===== config.mk =====
export PLATFORM = asap7
export DESIGN_NAME = proj_unidade_controle
export DESIGN_NICKNAME = d
export VERILOG_FILES = /design/src/rtl/proj_unidade_controle.sv
export SDC_FILE = /design/constraint.sdc
export NUM_CORES = 1
export LEC_CHECK = 0
export BUFFER_PORTS_ARGS = -buffer_cell BUFx2_ASAP7_75t_R
export CORE_MARGIN = 2.5
export CORE_UTILIZATION = 40
export CORNER = BC
export DETAILED_ROUTE_END_ITERATION = 8
export SLEW_MARGIN = 20
export SYNTH_ARGS = -nofsm -noshare
export SYNTH_HDL_FRONTEND = slang
export SYNTH_SLANG_ARGS = --single-unit

===== constraint.sdc =====
# times in ps, capacitances in fF
create_clock -name clock -period 330 [get_ports clock]
set_clock_uncertainty 15 [all_clocks]
set_input_delay 16.5 -clock clock [delete_from_list [all_inputs] [get_ports clock]]
set_output_delay 16.5 -clock clock [all_outputs]
set_load 2 [all_outputs]

===== src/rtl/proj_unidade_controle.sv =====
// ============================================================================
// proj_unidade_controle: Moore control unit sequencing the chess-move game datapath
// Rev 1.0 - initial release
// ============================================================================
`default_nettype none

module proj_unidade_controle #(
  parameter int BONUS = 2000
) (
  input  logic       clock,
  input  logic       reset,
  input  logic       iniciar,
  input  logic       fimT,
  input  logic       acertou,
  input  logic       temJogada,
  output logic       zeraT,
  output logic       zeraR,
  output logic       zeraP,
  output logic       zeraG,
  output logic       novaJogada,
  output logic       registraR,
  output logic       contaT,
  output logic       decresceT,
  output logic       contaP,
  output logic       pronto,
  output logic [3:0] db_estado
);

  localparam int CW = (BONUS > 0) ? $clog2(BONUS + 1) : 1;
  localparam int BL = (BONUS > 0) ? BONUS - 1 : 0;
  localparam logic [CW-1:0] BONUS_LAST = CW'(BL);

  typedef enum logic [3:0] {
    ST_INICIAL  = 4'h0,
    ST_PREPARA  = 4'h1,
    ST_GERA     = 4'h2,
    ST_ESPERA   = 4'h3,
    ST_REGISTRA = 4'h4,
    ST_COMPARA  = 4'h5,
    ST_ACERTO   = 4'h6,
    ST_BONUS    = 4'h7,
    ST_ERRO     = 4'h8,
    ST_FIM      = 4'hF
  } state_t;

  state_t        state_q, state_d;
  logic [CW-1:0] cnt_q, cnt_d;
  // {zeraT, zeraR, zeraP, zeraG, novaJogada, registraR, contaT, decresceT, contaP, pronto}
  logic [9:0]    out_q, out_d;

  always_comb begin
    state_d = state_q;
    cnt_d   = cnt_q;
    case (state_q)
      ST_INICIAL:  if (iniciar) state_d = ST_PREPARA;
      ST_PREPARA:  state_d = ST_GERA;
      ST_GERA:     state_d = ST_ESPERA;
      ST_ESPERA: begin
        if (fimT)           state_d = ST_FIM;
        else if (temJogada) state_d = ST_REGISTRA;
      end
      ST_REGISTRA: state_d = fimT ? ST_FIM : ST_COMPARA;
      ST_COMPARA: begin
        if (fimT)         state_d = ST_FIM;
        else if (acertou) state_d = ST_ACERTO;
        else              state_d = ST_ERRO;
      end
      ST_ACERTO: begin
        cnt_d   = '0;
        state_d = (BONUS > 0) ? ST_BONUS : ST_GERA;
      end
      ST_BONUS: begin
        // Counter holds the number of bonus cycles already spent in this visit
        if (cnt_q == BONUS_LAST) begin
          cnt_d   = '0;
          state_d = ST_GERA;
        end else begin
          cnt_d = cnt_q + CW'(1);
        end
      end
      ST_ERRO:     state_d = ST_ESPERA;
      ST_FIM:      if (iniciar) state_d = ST_PREPARA;
      default:     state_d = ST_INICIAL;
    endcase

    // Outputs are decoded from the next state so they register alongside it
    out_d = '0;
    case (state_d)
      ST_PREPARA:  out_d = 10'b1111_000000;
      ST_GERA:     out_d = 10'b0000_100000;
      ST_ESPERA:   out_d = 10'b0000_001000;
      ST_REGISTRA: out_d = 10'b0000_011000;
      ST_COMPARA:  out_d = 10'b0000_001000;
      ST_ACERTO:   out_d = 10'b0000_000010;
      ST_BONUS:    out_d = 10'b0000_000100;
      ST_ERRO:     out_d = 10'b0100_000000;
      ST_FIM:      out_d = 10'b0000_000001;
      default:     out_d = '0;
    endcase
  end

  always_ff @(posedge clock or negedge reset) begin
    if (!reset) begin
      state_q <= ST_INICIAL;
      cnt_q   <= '0;
      out_q   <= '0;
    end else begin
      state_q <= state_d;
      cnt_q   <= cnt_d;
      out_q   <= out_d;
    end
  end

  assign zeraT      = out_q[9];
  assign zeraR      = out_q[8];
  assign zeraP      = out_q[7];
  assign zeraG      = out_q[6];
  assign novaJogada = out_q[5];
  assign registraR  = out_q[4];
  assign contaT     = out_q[3];
  assign decresceT  = out_q[2];
  assign contaP     = out_q[1];
  assign pronto     = out_q[0];
  assign db_estado  = state_q;

endmodule

`default_nettype wire


==> summary.md <==
| Metric | Value |
|---|---|
| PD cells | `23940 nW/µm²` |
| Minimum clock period | `258.5 ps` |
| Fillers | `269` |
| Final ANT Viol Nets | `0` |
| Worst Setup Start Kind | `flip-flop` |
| Largest net degree at the start of global routing | `24` |
| Crit path DAT | `269 ps` |
| DP Wirelength | `285.4 µm` |
| RSZ-0062 raised after global routing | `false` |
| Syn_area_per_cell | `0.1370 µm²` |
| Fin worst setup slack | `71.47 ps` |
| Grt ovf | `0` |
| Initial Util | `41.95%` |
| Async set or reset register ratio after synthesis | `100.0%` |
| Hold/Removal Path Class | `in -> reg` |
| I/O Buffers | `19` |
| TritonCTS clock tree | `built` |
| Share of layout cells above drive strength 1 | `34.43%` |
| Via density | `5.798` |
| Int Power | `0.3097 mW` |
| Flop and latch count out of synthesis | `23` |
| Ys flop type | `DFFASRHQNx1` |
| Post-Syn Instances | `144` |
| Worst-path fanout max | `9` |
| Number of cell rows | `25` |
| Post-Route WL | `371 µm` |
| Status | `complete, no violations` |
| Post-Syn Area | `19.73 µm²` |
| Register area share after synthesis | `44.20%` |
| First-pass GRT wire length | `621 µm` |
| Hold WS | `2.665 ps` |
| Crit path kind | `reg -> reg` |
| Detailed router's first-iteration violation count | `43` |
| Combinational share of power | `58.3%` |
| Die width | `12.02 µm` |
| Pre-CTS setup slack | `74.98 ps` |
| Cts repair resizes | `0` |
| Setup TNS | `0 ps` |
| Synth warn | `1` |
| Reg power frac | `33.3%` |
| Worst Max-Slew Pin Slew | `79.37 ps` |
| Final Hold Fails | `0` |
| # setup viols final | `0` |
| Netlist cell types | `31` |
| Worst-skew pair later-pin latency | `35 ps` |
| Total CTS buffers | `3` |
| Vias in the first global route | `1255` |
| Clock buffer depth | `2` |
| Root Driver | `BUFx2` |
| Die area | `144.5 µm²` |
| Max cap viols | `0` |
| Reg area | `8.719 µm²` |
| Pleak | `10.83 nW` |
| Critical Path RT | `341 ps` |
| Fmax | `3.868 GHz` |
| Clock network power share | `8.3%` |
| Drc violations | `0` |
| Via count | `1351` |
| Wirelength per Cell | `1.592 µm` |
| Antenna diode count | `0` |
| Pre-antenna DRT Iters | `3` |
| Clock-pin slew on the worst setup and hold paths | `28 ps` |
| Relative slew slack | `75.20%` |
| Max VDD drop | `0.003863 V` |
| Area Overhead vs Synth | `18.18%` |
| Switching share of power | `44.51%` |
| Slew Viols, Final | `0` |
| Core box area | `47.02 µm²` |
| Nets | `190` |
| Die height | `12.02 µm` |
| Largest cells by area after synthesis | `DFFASRHQNx1 44%, AND2x2 4.4%, AO21x1 4.4%` |
| Setup crit end kind | `flip-flop` |
| Cell accounting for the most synthesized area | `DFFASRHQNx1` |
| Gp weighted congestion | `0.4805` |
| Switching power | `0.2484 mW` |
| H-Tree Depth | `1` |
| Overall Global Routing Usage | `3.191%` |
| Final Cycle Share | `78.34%` |
| I/O pin cnt | `20` |
| CTS Sinks | `23` |
| Synth top area share | `44.20%` |
| Area of the multi-input gates | `9.215 µm²` |
[what timing repair did]
item	4_1_cts	5_1_grt
hold buffers	4	0
setup buffers	0	0
endpoints found under the hold margin	24	0
[kinds of logic (layout without fill, tap and decap cells)]
kind of cell / Yosys count / count (layout) / share of synthesized area [%]
compound gates: 33 / 33 / 18.40
simple gates: 53 / 53 / 25.87
buf+inv: 31 / 48 / 8.869
other cells: 1 / 23 / 0.2217
flops: 23 / 23 / 44.20
xor+xnor: 3 / 3 / 2.439
[layout by cell type (no fill, tap or decap), types with 4 or more instances in the layout]
cell / instances
BUFx2: 27
DFFASRHQNx1: 23
TIEHIx1: 23
INVx1: 19
AO21x1: 10
AND2x2: 10
AND3x1: 9
OAI21x1: 7
OA21x2: 7
NAND2x1: 6
OR3x1: 6
OA211x2: 5
AND4x1: 4
OR2x2: 4
[power by group through the flow]
| stage | Sequential, mW | Combinational [mW] | Clock [mW] |
|---|---|---|---|
| detailed placement | 0.188 | 0.327 | 0 |
| CTS | 0.186 | 0.329 | 0.0482 |
| floorplan | 0.155 | 0.324 | 0 |
| finish | 0.186 | 0.326 | 0.0466 |
| global route | 0.190 | 0.344 | 0.0509 |
| global placement | 0.188 | 0.324 | 0 |
[routing by layer]
layer / track usage (%) / wire length [µm] / up-vias
M5: 1.048 / 9 / 0
M6: 0 / 0 / 0
M1: - / - / 540
M7: 0 / 0 / -
M2: 7.355 / 156 / 757
M3: 5.549 / 169 / 48
M4: 1.676 / 36 / 6
[area by class of cell]
class | instances | area share [%]
multi-input combinational | 89 | 39.52
inverter | 21 | 4.065
tie | 23 | 4.315
clock buffer | 4 | 1.251
timing repair buffer | 23 | 7.192
sequential | 23 | 37.40
tap | 50 | 6.254
[through the flow]
step	util, %	instances	instance area (µm²)	power, mW
2_1_floorplan	-	166	20.69	0.4790
3_3_place_gp	48.34	225	22.73	0.5121
3_5_place_dp	48.34	225	22.73	0.5150
4_1_cts	49.58	233	23.31	0.5637
5_1_grt	49.58	233	23.31	0.5849
6_report	49.58	233	23.31	0.5581
[synthesized netlist by cell type (all sizes together) (4+ instances only)]
| library cell | count |
|---|---|
| DFFASRHQN | 23 |
| NAND2 | 6 |
| OAI21 | 7 |
| OR3 | 8 |
| AO21 | 10 |
| AND4 | 4 |
| AND3 | 10 |
| OR2 | 4 |
| INV | 21 |
| OA211 | 5 |
| OA21 | 7 |
| AND2 | 10 |
| BUF | 10 |
[critical path: stages (launching register included)]
cell         delay (ps)
DFFASRHQNx1          66
OR5x1                45
OR5x1                41
OR2x2                25
OR3x1                25
NAND2x1               9
AND3x2               21
[path summary, 6_finish.rpt]
| path | start | end | slack, ps | cells past startpoint |
|---|---|---|---|---|
| max reg2reg | cnt_q[0] | cnt_q[9] | 71 | 6 |
| min | fimT | out_q[2] | 3 | 4 |
| max in group asynchronous | reset | db_estado[1] | 276 | 4 |
| min in group asynchronous | reset | cnt_q[8] | 6 | 4 |
| min reg2reg | cnt_q[2] | cnt_q[2] | 32 | 1 |
| max | cnt_q[0] | cnt_q[9] | 71 | 6 |
[state kept, by name (all words and copies together), names as in the netlist]
register   count
cnt_q         11
db_estado      4
out_q          8
No activity file was read; power rests on OpenSTA's default activity.
